$ cat config.mk
export PLATFORM = asap7
export DESIGN_NAME = wave_sequencer
export DESIGN_NICKNAME = d
export VERILOG_FILES = /design/src/rtl/wave_sequencer.sv
export SDC_FILE = /design/constraint.sdc
export NUM_CORES = 1
export LEC_CHECK = 0
export BUFFER_PORTS_ARGS = -buffer_cell BUFx2_ASAP7_75t_R
export CORE_ASPECT_RATIO = 1.75
export CORE_MARGIN = 1
export CORE_UTILIZATION = 60
export CORNER = WC
export DETAILED_ROUTE_END_ITERATION = 10
export GPL_TIMING_DRIVEN = 0
export MAX_ROUTING_LAYER = M5
export PLACE_DENSITY = 0.82
export SLEW_MARGIN = 10
export SYNTH_ARGS = -nofsm -noshare
export SYNTH_HDL_FRONTEND = slang
export SYNTH_SLANG_ARGS = --single-unit
$ cat constraint.sdc
# times in ps, capacitances in fF
create_clock -name clk -period 700 [get_ports clk]
set_input_delay 70 -clock clk [delete_from_list [all_inputs] [get_ports clk]]
set_output_delay 70 -clock clk [all_outputs]
set_load 1 [all_outputs]
$ cat src/rtl/wave_sequencer.sv
// ============================================================================
// Module   : wave_sequencer
// Purpose  : Frame-based three-channel waveform sequencer. Each channel idles
//            high, falls and rises at programmable frame counts, and the frame
//            can optionally repeat (build macro WAVE_SEQ_REPEAT_EN).
// Revision : 1.0  initial release
// ============================================================================
`default_nettype none

module wave_sequencer #(
  parameter int CNT_W = 4
) (
  input  logic             clk,
  input  logic             rst,
  input  logic             cfg_we,
  input  logic [2:0]       cfg_addr,
  input  logic [CNT_W-1:0] cfg_wdata,
  input  logic             start,
  input  logic             abort,
  output logic             busy,
  output logic             done,
  output logic             sig1,
  output logic             sig2,
  output logic             sig3,
  output logic [CNT_W-1:0] frame_cnt
);

  localparam logic [1:0] c_IDLE = 2'd0;
  localparam logic [1:0] c_RUN  = 2'd1;
  localparam logic [1:0] c_DONE = 2'd2;

  localparam int NUM_CH = 3;

  logic [1:0]       r_state;
  logic [1:0]       w_state_next;
  logic [CNT_W-1:0] r_frame_cnt;
  logic [CNT_W-1:0] r_frame_len;
  logic [CNT_W-1:0] r_fall [NUM_CH];
  logic [CNT_W-1:0] r_rise [NUM_CH];
  logic [NUM_CH-1:0] r_sig;

  logic w_frame_end;
  logic w_last_frame;
  logic w_run_stay;

`ifdef WAVE_SEQ_REPEAT_EN
  logic [CNT_W-1:0] r_rep_cnt;
  logic [CNT_W-1:0] r_rep_left;
  assign w_last_frame = (r_rep_left == '0);
`else
  assign w_last_frame = 1'b1;
`endif

  assign w_frame_end = (r_frame_cnt == r_frame_len);
  assign w_run_stay  = (r_state == c_RUN) && (w_state_next == c_RUN);

  // Abort is checked first everywhere so it beats both start and frame end.
  always_comb begin
    w_state_next = r_state;
    case (r_state)
      c_IDLE: if (start && !abort) w_state_next = c_RUN;
      c_RUN: begin
        if (abort)                            w_state_next = c_IDLE;
        else if (w_frame_end && w_last_frame) w_state_next = c_DONE;
      end
      c_DONE:  w_state_next = c_IDLE;
      default: w_state_next = c_IDLE;
    endcase
  end

  always_ff @(posedge clk) begin
    if (rst) r_state <= c_IDLE;
    else     r_state <= w_state_next;
  end

  // Counter runs only while RUN continues; every exit and every wrap lands on 0.
  always_ff @(posedge clk) begin
    if (rst)                            r_frame_cnt <= '0;
    else if (w_run_stay && !w_frame_end) r_frame_cnt <= r_frame_cnt + CNT_W'(1);
    else                                r_frame_cnt <= '0;
  end

  always_ff @(posedge clk) begin
    if (rst) begin
      r_frame_len <= CNT_W'(7);
      r_fall[0]   <= CNT_W'(3);
      r_rise[0]   <= CNT_W'(4);
      r_fall[1]   <= CNT_W'(3);
      r_rise[1]   <= CNT_W'(5);
      r_fall[2]   <= CNT_W'(2);
      r_rise[2]   <= CNT_W'(5);
`ifdef WAVE_SEQ_REPEAT_EN
      r_rep_cnt   <= '0;
`endif
    end else if (cfg_we && (r_state == c_IDLE)) begin
      case (cfg_addr)
        3'd0: r_frame_len <= cfg_wdata;
        3'd1: r_fall[0]   <= cfg_wdata;
        3'd2: r_rise[0]   <= cfg_wdata;
        3'd3: r_fall[1]   <= cfg_wdata;
        3'd4: r_rise[1]   <= cfg_wdata;
        3'd5: r_fall[2]   <= cfg_wdata;
        3'd6: r_rise[2]   <= cfg_wdata;
`ifdef WAVE_SEQ_REPEAT_EN
        3'd7: r_rep_cnt   <= cfg_wdata;
`endif
        default: ;
      endcase
    end
  end

`ifdef WAVE_SEQ_REPEAT_EN
  always_ff @(posedge clk) begin
    if (rst)
      r_rep_left <= '0;
    else if ((r_state == c_IDLE) && (w_state_next == c_RUN))
      r_rep_left <= r_rep_cnt;
    else if ((r_state == c_RUN) && !abort && w_frame_end && !w_last_frame)
      r_rep_left <= r_rep_left - CNT_W'(1);
  end
`endif

  // frame_cnt never exceeds frame_len in RUN, so an edge value beyond
  // frame_len can never match and is ignored for free. Rise is tested first.
  always_ff @(posedge clk) begin
    for (int n = 0; n < NUM_CH; n++) begin
      if (rst || !w_run_stay)            r_sig[n] <= 1'b1;
      else if (r_frame_cnt == r_rise[n]) r_sig[n] <= 1'b1;
      else if (r_frame_cnt == r_fall[n]) r_sig[n] <= 1'b0;
    end
  end

  assign busy      = (r_state == c_RUN);
  assign done      = (r_state == c_DONE);
  assign sig1      = r_sig[0];
  assign sig2      = r_sig[1];
  assign sig3      = r_sig[2];
  assign frame_cnt = r_frame_cnt;

endmodule

`default_nettype wire

== Word level (Yosys, flattened, before mapping) ==
Memory sizes are Yosys's and may differ from the RTL's.
Index checks and enable logic that the tools add are counted.
Word-level totals
  register bits: 13
  bits in writable memories: 24
  word-level logic and storage cells: 83
  memories kept: 2
  input port bits: 12
Memories
  r_fall: depth 3, width 4, read ports 3, clocked after Yosys merged registers in 0, write ports 3, line 38  | logic [CNT_W-1:0] r_fall [NUM_CH];
  r_rise: depth 3, width 4, read ports 3, clocked after Yosys merged registers in 0, write ports 3, line 39  | logic [CNT_W-1:0] r_rise [NUM_CH];
Cells by class
  reduce and logical (&&, ||, !) cells: 15
  bitwise logic cells: 7
  add/sub/neg operators: 1
  multiplexer cells: 36
  equality and inequality tests: 16
Operator list (count)
  4-bit equality test: 7
  1-bit two-way mux: 26
  4-bit two-way mux: 6
  3-bit equality test (second input constant): 3
  2-bit OR reduction: 4
  3-bit by 2-bit equality test with 1-bit output (second input constant): 2
  2-bit two-way mux: 3
  1-bit bitwise OR: 6
  4-bit by 1-bit adder with 4-bit output (second input constant): 1
  2-bit by 1-bit equality test with 1-bit output (second input constant): 2
  1-bit logical AND: 4
  2-bit case mux with 2 select lines: 1
  3-bit by 1-bit equality test with 1-bit output (second input constant): 1
  1-bit logical NOT: 3
  3-bit logical NOT: 1
  2-bit equality test (second input constant): 1
  2-bit logical NOT: 1
  2-bit AND reduction: 1
  1-bit logical OR: 1
  1-bit inverter: 1

== Longest topological paths before layout ==
Gate-level depths: netlist of run 1.
  depth after elaboration: 9
  gate-level depth with buffers: 6
  mapped depth without buffers: 4

== Worst setup path after synthesis of run 1 ==
OpenSTA, ideal clock, no wires.
  path kind: flip-flop to flip-flop
  from: register r_state[0]
  to: memory r_rise[0][0]
  stages on the path, launching flop included: 7
  required time: 672.7 ps
  clock period less this slack: 338.3 ps
  library setup time: 27.3 ps
  path slack: 361.7 ps
  buffers on the path: 2
  arrival time: 311.0 ps
  cells stage by stage: DFFHQNx1 -> NAND3x1 -> OR4x1 -> BUFx3 -> NAND2x1 -> OA211x2 -> BUFx3
RTL lines
  start, declared: line 34  | logic [1:0] r_state;
  start signal, assigned: line 72  | if (rst) r_state <= c_IDLE;
  start signal, assigned: line 73  | else r_state <= w_state_next;
  end, declared: line 39

==> results of run 1 <==
-- placed cells by master (no fill, tap or decap), types with 5 or more instances in the layout --
| cell | n |
|---|---|
| AO21x1 | 9 |
| NAND2x1 | 7 |
| OR3x1 | 8 |
| AND2x2 | 6 |
| DFFHQNx1 | 37 |
| OR4x1 | 7 |
| XOR2x2 | 11 |
| AOI22x1 | 7 |
| INVx1 | 27 |
| BUFx2 | 28 |
| BUFx6f | 5 |
| AO22x2 | 7 |
| XNOR2x2 | 16 |
-- layout make-up --
type / instances / area share (%)
multi-input combinational: 117 / 45.52
buffer: 14 / 4.597
tap: 66 / 5.949
timing repair buffer: 19 / 4.281
sequential: 37 / 33.35
clock buffer: 8 / 2.479
inverter: 28 / 3.831
-- report_power, final --
group,total [mW],internal [mW],switching [mW]
Sequential,0.0512,0.0502,0.000853
Clock,0.0300,0.0144,0.0155
Combinational,0.00950,0.00450,0.00468
-- sequential cells by signal (all words and copies together) (netlist names) --
| signal | count |
|---|---|
| r_rise | 12 |
| frame_cnt | 4 |
| r_state | 2 |
| r_frame_len | 4 |
| r_sig | 3 |
| r_fall | 12 |
-- per-layer routing --
| metal | wire length, um | up-vias |
|---|---|---|
| M5 | 21 | 0 |
| M1 | - | 701 |
| M6 | 0 | 0 |
| M2 | 150 | 935 |
| M4 | 27 | 26 |
| M3 | 283 | 91 |
| M7 | 0 | - |
-- logic make-up after synthesis --
group | after synthesis
and+or+nand+nor | 54
buffers and inverters | 42
DFF | 37
AOI/OAI and AO/OA | 33
xor gates and xnor gates | 30
-- how the worst max path moves through the flow --
stage | to | slack (ps) | cells after the start
after floorplan | r_rise[0][0]$_SDFFCE_PN0P_ | 362 | 6
after global placement | r_rise[0][0]$_SDFFCE_PN0P_ | 345 | 6
after detailed placement | r_rise[0][1]$_DFFE_PP_ | 341 | 6
after CTS | r_rise[0][1]$_DFFE_PP_ | 331 | 6
after global routing | r_rise[0][1]$_DFFE_PP_ | 318 | 6
final | r_rise[0][1]$_DFFE_PP_ | 331 | 6
-- critical path, delay by kind of cell (launching register included) --
family,cells,cell delay (ps)
buf+inv,2,64
flops,1,121
simple gates,3,122
compound gates,1,42
-- stage by stage --
stage	utilization, %	worst slack (ps)	area, um^2	cells	total power [mW]
2_1_floorplan	-	361.7	28.24	196	0.06028
3_3_place_gp	69.03	345.2	31.55	281	0.06254
3_5_place_dp	69.03	340.9	31.55	281	0.06277
4_1_cts	70.78	331.4	32.35	289	0.09064
5_1_grt	70.78	317.9	32.35	289	0.09267
6_report	70.78	331.3	32.35	289	0.09062
==> impl_metrics.toml, run 1 <==
[run_status]
status = "complete, no violations"

[layout]
drive_gt1_share_pct = 44.39
final_nets = 234
n_antenna_cell = 0
seqCellArea_um2 = 10.79
multi_input_area_um2 = 14.73
area_delta_synth_final_pct = 14.56
nFillCells = 239

[global_route]
grt_pass1_wl_um = 788
grt_overflow = 0
grt_max_degree = 12
track_usage_pct = 10.42
grtUsagem2_pct = 13.95
use_m4_pct = 1.975
m3_usage_pct = 19.16
busiest_layer = "M3"
grt_pass1_vias = 1760

[setup_path]
cp-start-kind = "register"
critical_path_required_ps = 760
rrSetupSlack_ps = 331
r2r-start = "r_state[0]$_SDFF_PP0_"
slowest_delay_ps = 121
crit_arrival_ps = 429
cp-end-kind = "register"
cp_cell_sequence = "NAND3x1 -> OR4x1 -> BUFx3 -> NAND2x1 -> OA211x2 -> BUFx3"
r2r_cells = 6
crit_type = "register to register"
cp_slowest_cell = "DFFHQNx1"
reg2reg_to = "r_rise[0][1]$_DFFE_PP_"
crit_path_frequent_cell = "BUFx3"
cp_max_fo = 7
critical_path.startpoint = "r_state[0]$_SDFF_PP0_"

[hold_path]
holdPathEnd = "r_state[0]$_SDFF_PP0_"
hold_start = "start"
hold_class = "primary input to register"
hold_depth = 2

[synth]
async_flop_share_pct = 0
synth_top_cell_area_share_pct = 38.20
yosys.area.top_type = "DFFHQNx1"
yosysMostFrequentCell = "DFFHQNx1"
synthCells = 196
synthTopCellsByCount = "37 x DFFHQNx1, 27 x INVx1, 16 x XNOR2x2, 11 x XOR2x2, 9 x AO21x1"
ys_types = 34
synth-xor-area-share_pct = 17.19
synth_comb_area_leader = "simple AND/OR/NAND/NOR gates"
synth.top_cells.by_area = "DFFHQNx1 38%, XNOR2x2 9.1%, XOR2x2 6.2%"
synthSimpleGateAreaFrac_pct = 20.96
yosys_warnings = 1
yosys.area_share.adder_pct = 0
synth-compound-area-share_pct = 13.99
synth_seq_area_share_pct = 38.20
yosys_most_used_dff = "DFFHQNx1"
ys_seq_elements = 37
synth_nets = 208
syn_avg_cell_area_um2 = 0.1441
synth_area_um2 = 28.24

[clock_tree]
cts_buffer_depth = 2
clock_sinks = 37
cts_max_level = 2
path_clk_slew_ps = 51
cts_tree = "done"
holdBufCountCts = 0
numCtsBuffers = 5
cts-root-buf = "BUFx2"
clock_latency_ps = 78
cts_resized = 0
cts_setup_buffers = 0

[route]
wirelength_um = 483
avgRoutedWirePerCell_um = 1.671
drt_iter0_drc = 34
ant_nets = 0
route.detailed.drc = 0
vias_per_cell = 6.066
dr_total_vias = 1753
dr.pass1.iters = 2

[sta]
setup_viol = 0
finalCritPeriodShare_pct = 52.67
hold_viol = 0
relSlewSlack_pct = 70.81
min_period_ps = 368.7
drv_slew = 0
finalClockSkew_ps = 7.904
whs_ps = 22.79
rsz0062_at_grt = "false"
max_freq_mhz = 2712
tightest_slew_ps = 93.41
tns_ps = 0

[floorplan]
die_x_um = 7.186
start_util_pct = 61.79
rows = 33
core_area_um2 = 45.71
io_pins = 21
die_height_um = 11.08
die_area_um2 = 79.59

[pwr]
leakagePower_nw = 438.1
worst_ir_drop_vdd_mv = 1.867
power.density_nw_per_um2 = 2801

[run]
maxCapViolCount = 0

[place]
place_hpwl_um = 377.6
port_buffers = 19
gp_congestion = 0.5635
Note: power is estimated with default switching activity, not from simulation.
==> run 2: changes to the inputs <==
--- a/config.mk
+++ b/config.mk
@@ -8,12 +8,12 @@
 export BUFFER_PORTS_ARGS = -buffer_cell BUFx2_ASAP7_75t_R
 export CORE_ASPECT_RATIO = 1.75
 export CORE_MARGIN = 1
-export CORE_UTILIZATION = 60
+export CORE_UTILIZATION = 59
 export CORNER = WC
 export DETAILED_ROUTE_END_ITERATION = 10
 export GPL_TIMING_DRIVEN = 0
 export MAX_ROUTING_LAYER = M5
-export PLACE_DENSITY = 0.82
+export PLACE_DENSITY = 0.81
 export SLEW_MARGIN = 10
 export SYNTH_ARGS = -nofsm -noshare
 export SYNTH_HDL_FRONTEND = slang
==> constraint.sdc (replaced) <==
# times in ps, capacitances in fF
create_clock -name clk -period 370 [get_ports clk]
set_input_delay 37 -clock clk [delete_from_list [all_inputs] [get_ports clk]]
set_output_delay 37 -clock clk [all_outputs]
set_load 1 [all_outputs]
==> run 2 against run 1 <==
Global-route usage is 0.28 points higher; critical endpoint is now r_fall[0][2]$_DFFE_PP_; critical path depth fell by 2; routed wire length increased by 3.3%; hold slack got worse by 18 ps; critical path type unchanged; sequential share of layout area decreased by 0.27 points; final area up 0.81%; clock skew shrank 1.3 ps; maximum frequency grew 1.3%; combinational power is 98% higher; worst setup slack lost 330 ps; die area is 1.3% higher; final cell count up 2.1%.
==> impl_metrics.toml, run 2 (synthesis results as in run 1) <==
[setup_path]
crit_arrival_ps = 421
r2r-start = "r_state[0]$_SDFF_PP0_"
cp-end-kind = "register"
cp_cell_sequence = "AND3x4 -> AND5x1 -> AO32x1 -> BUFx2"
critical_path.startpoint = "r_state[0]$_SDFF_PP0_"
cp-start-kind = "register"
crit_type = "register to register"
cp_max_fo = 6
cp_slowest_cell = "DFFHQNx1"
critical_path_required_ps = 427
slowest_delay_ps = 120

[clock_tree]
cts_resized = 0
clock_sinks = 37
cts_buffer_depth = 2
clock_latency_ps = 77
numCtsBuffers = 5
cts_max_level = 2
path_clk_slew_ps = 49
cts_tree = "done"
cts-root-buf = "BUFx2"

[route]
wirelength_um = 499
vias_per_cell = 5.969
route.detailed.drc = 0
drt_iter0_drc = 27
avgRoutedWirePerCell_um = 1.692
dr_total_vias = 1761
dr.pass1.iters = 4
ant_nets = 0

[sta]
tns_ps = 0
tightest_slew_ps = 93.64
min_period_ps = 363.8
whs_ps = 4.812
drv_slew = 0
finalClockSkew_ps = 6.597
hold_viol = 0
setup_viol = 0
finalCritPeriodShare_pct = 98.32
max_freq_mhz = 2749
relSlewSlack_pct = 70.74
layout_setup_ws_ps = 6.226

[global_route]
grt_max_degree = 11
track_usage_pct = 10.71
use_m4_pct = 2.017
busiest_layer = "M3"
grt_pass1_wl_um = 833
grt_overflow = 0
grtUsagem2_pct = 15.85
m3_usage_pct = 19.14
grt_pass1_vias = 1848

[run_status]
status = "complete, no violations"

[pwr]
power.density_nw_per_um2 = 4915
power_mw = 0.1603
worst_ir_drop_vdd_mv = 2.006
leakagePower_nw = 439.7

[layout]
reg_top3 = "r_fall: 12 flops, r_rise: 12 flops"
final_cell_mix = "37 x DFFHQNx1, 36 x BUFx2, 27 x INVx1"
stdcell_count = 295
drive_gt1_share_pct = 45.85
fin_util_pct = 70.61
area_delta_synth_final_pct = 15.49
final_nets = 241
n_antenna_cell = 0
final_common_cell = "DFFHQNx1"
final_cell_area_um2 = 32.62

[floorplan]
core_area_um2 = 46.19
start_util_pct = 61.14
io_pins = 21
die_height_um = 11.15
rows = 33
die_x_um = 7.229
die_area_um2 = 80.61

[place]
place_hpwl_um = 388.9
gp_congestion = 0.5425
pre_cts_ws_ps = 7.647
dp.cells = 281
place_area_um2 = 31.55
port_buffers = 19

[run]
maxCapViolCount = 0

[hold_path]
hold_start = "cfg_wdata[1]"
hold_class = "primary input to register"
## run 2: cell types whose count changed in the layout (fill, tap and decap cells not counted)
cell | previous run | this run
BUFx10 | 1 | 0
BUFx2 | 28 | 36
BUFx4f | 3 | 2
## run 2: final timing paths
kind	slack, ps	to	cells after the start
max	6	r_fall[0][2]$_DFFE_PP_	4
max reg2reg	6	r_fall[0][2]$_DFFE_PP_	4
min	5	r_rise[0][5]$_DFFE_PP_	2
min reg2reg	81	r_fall[0][1]$_DFFE_PP_	1
## run 2: critical path: cells and delay by family, from the launching register on
kind	cells	cell delay, ps
AND/OR/NAND/NOR	2	144
flip-flops	1	120
AO/OA/AOI/OAI	1	50
buffers and inverters	1	28
## run 2: area by class of cell
| class | instances | area [um^2] |
|---|---|---|
| inverters | 28 | 1.239 |
| well taps | 66 | 1.925 |
| flip-flops and latches | 37 | 10.79 |
| fillers | 234 | 13.57 |
| multi-input cells | 117 | 14.73 |
| clock buffers | 7 | 0.5540 |
| plain buffers | 14 | 1.487 |
| repair buffers | 26 | 1.895 |
## run 2: routing by layer
metal,vias up,wire length (um)
M2,961,171
M3,71,282
M6,0,0
M7,-,0
M5,0,12
M4,16,33
M1,713,-
## run 2: repair_timing
action                     CTS  global route
hold endpoints to repair     4             1
setup buffers                0             2
setup endpoints to repair    0             5
hold buffers                 4             1
## run 2: power by group
group	internal (mW)	switching, mW	total [mW]
combinational	0.00928	0.00923	0.0188
clock	0.0167	0.0281	0.0448
sequential	0.0950	0.00160	0.0967
total	0.121	0.0389	0.160
==> run 3: changes to the inputs <==
--- a/config.mk
+++ b/config.mk
@@ -12,6 +12,7 @@
 export CORNER = WC
 export DETAILED_ROUTE_END_ITERATION = 10
 export GPL_TIMING_DRIVEN = 0
+export HOLD_SLACK_MARGIN = 5.0
 export MAX_ROUTING_LAYER = M5
 export PLACE_DENSITY = 0.81
 export SLEW_MARGIN = 10
==> constraint.sdc (replaced) <==
# times in ps, capacitances in fF
create_clock -name clk -period 370 [get_ports clk]
set_input_delay 37 -clock clk [delete_from_list [all_inputs] [get_ports clk]]
set_output_delay 37 -clock clk [all_outputs]
set_load 2 [all_outputs]
==> run 3 against run 2 <==
Flip-flop and latch count did not move; clock-buffer cell count did not move; maximum frequency rose by 1.3%; critical endpoint unchanged; highest routed layer unchanged.
==> impl_metrics.toml, run 3 (synthesis results as in run 1) <==
[setup_path]
cp_slowest_cell = "DFFHQNx1"
cp_cell_sequence = "AND3x4 -> AND5x1 -> AO32x1 -> BUFx2"
critPathBufInv = 1
crit_type = "register to register"
cp_max_fo = 6
crit_arrival_ps = 417
critical_path_required_ps = 428
slowest_delay_ps = 119
cp-start-kind = "register"
cp_top_family = "simple AND/OR/NAND/NOR gates"
cp-end-kind = "register"

[place]
place_area_um2 = 31.55
gp_congestion = 0.5425
place_hpwl_um = 388.9
port_buffers = 19
pre_cts_ws_ps = 7.647

[sta]
layout_setup_ws_ps = 11.07
whs_ps = 15.18
finalClockSkew_ps = 7.077
tns_ps = 0
min_period_ps = 358.9
relSlewSlack_pct = 71.24
hold_viol = 0
setup_viol = 0
max_freq_mhz = 2786
finalCritPeriodShare_pct = 97.01
tightest_slew_ps = 92.02
drv_slew = 0

[layout]
drive_gt1_share_pct = 46.09
final_cell_mix = "37 x BUFx2, 37 x DFFHQNx1, 27 x INVx1"
fin_util_pct = 70.77
reg_top3 = "r_fall: 12 flops, r_rise: 12 flops"
area_delta_synth_final_pct = 15.75
final_cell_area_um2 = 32.69
final_nets = 242
n_antenna_cell = 0

[clock_tree]
numCtsBuffers = 5
cts-root-buf = "BUFx2"
path_clk_slew_ps = 48
cts_tree = "done"
cts_max_level = 2
cts_buffer_depth = 2
clock_latency_ps = 77
clock_sinks = 37

[route]
ant_nets = 0
avgRoutedWirePerCell_um = 1.682
drt_iter0_drc = 29
route.detailed.drc = 0
wl_m2_um = 170
wl_m4_um = 32
dr.pass1.iters = 3
wl_m3_um = 285
wirelength_um = 498
dr_total_vias = 1766
vias_per_cell = 5.966

[run]
maxCapViolCount = 0

[run_status]
status = "complete, no violations"

[pwr]
worst_ir_drop_vdd_mv = 1.993
power.density_nw_per_um2 = 4907
leakagePower_nw = 440.7

[global_route]
grt_max_degree = 11
grt_overflow = 0
track_usage_pct = 10.76
grt_pass1_vias = 1853
grt_pass1_wl_um = 836

[hold_path]
hold_class = "primary input to register"

[floorplan]
die_x_um = 7.229
rows = 33
die_height_um = 11.15
io_pins = 21
core_area_um2 = 46.19
die_area_um2 = 80.61
start_util_pct = 61.14
==> run 3: worst paths after layout <==
kind / slack, ps / to / from / cells past startpoint
min: 15 / r_rise[0][4]$_DFFE_PP_ / rst / 3
max: 11 / r_fall[0][2]$_DFFE_PP_ / r_state[0]$_SDFF_PP0_ / 4
max reg2reg: 11 / r_fall[0][2]$_DFFE_PP_ / r_state[0]$_SDFF_PP0_ / 4
min reg2reg: 81 / r_fall[0][1]$_DFFE_PP_ / r_fall[0][1]$_DFFE_PP_ / 1
==> run 3: cell type report <==
class | count | area (um^2)
Buffer | 14 | 1.487
Clock buffer | 7 | 0.5540
Fill cell | 230 | 13.50
Inverter | 28 | 1.239
Multi-Input combinational cell | 117 | 14.73
Sequential cell | 37 | 10.79
Tap cell | 66 | 1.925
Timing Repair Buffer | 27 | 1.968
==> run 3: where the power goes <==
part | switching, mW | internal [mW]
Clock | 0.0279 | 0.0167
Sequential | 0.00160 | 0.0950
Combinational | 0.00940 | 0.00939
Total | 0.0389 | 0.121
==> run 3: metrics by stage <==
stage | total power [mW] | std cells
4_1_cts | 0.1603 | 293
2_1_floorplan | 0.1138 | 196
5_1_grt | 0.1641 | 296
3_3_place_gp | 0.1181 | 281
6_report | 0.1604 | 296
3_5_place_dp | 0.1186 | 281
==> run 3: repair_timing <==
action	4_1_cts	5_1_grt
setup buffers	0	2
setup endpoints to repair	0	5
hold buffers	5	1
endpoints found under the hold margin	6	3
gates resized for setup	0	0
==> run 3: worst reg2reg max path: cells and delay by family, from the launching register on <==
| kind | cells | stage delay (ps) |
|---|---|---|
| AO/OA/AOI/OAI | 1 | 49 |
| buffers and inverters | 1 | 28 |
| flip-flops | 1 | 119 |
| AND/OR/NAND/NOR | 2 | 144 |
==> run 3: routing by layer <==
metal	GRT usage, %	part of all wire [%]	up-vias
M5	2.339	2.0	0
M6	-	0	0
M7	-	0	-
M3	19.29	57	76
M4	2.123	6.4	13
M2	15.75	34	962
M1	-	-	715
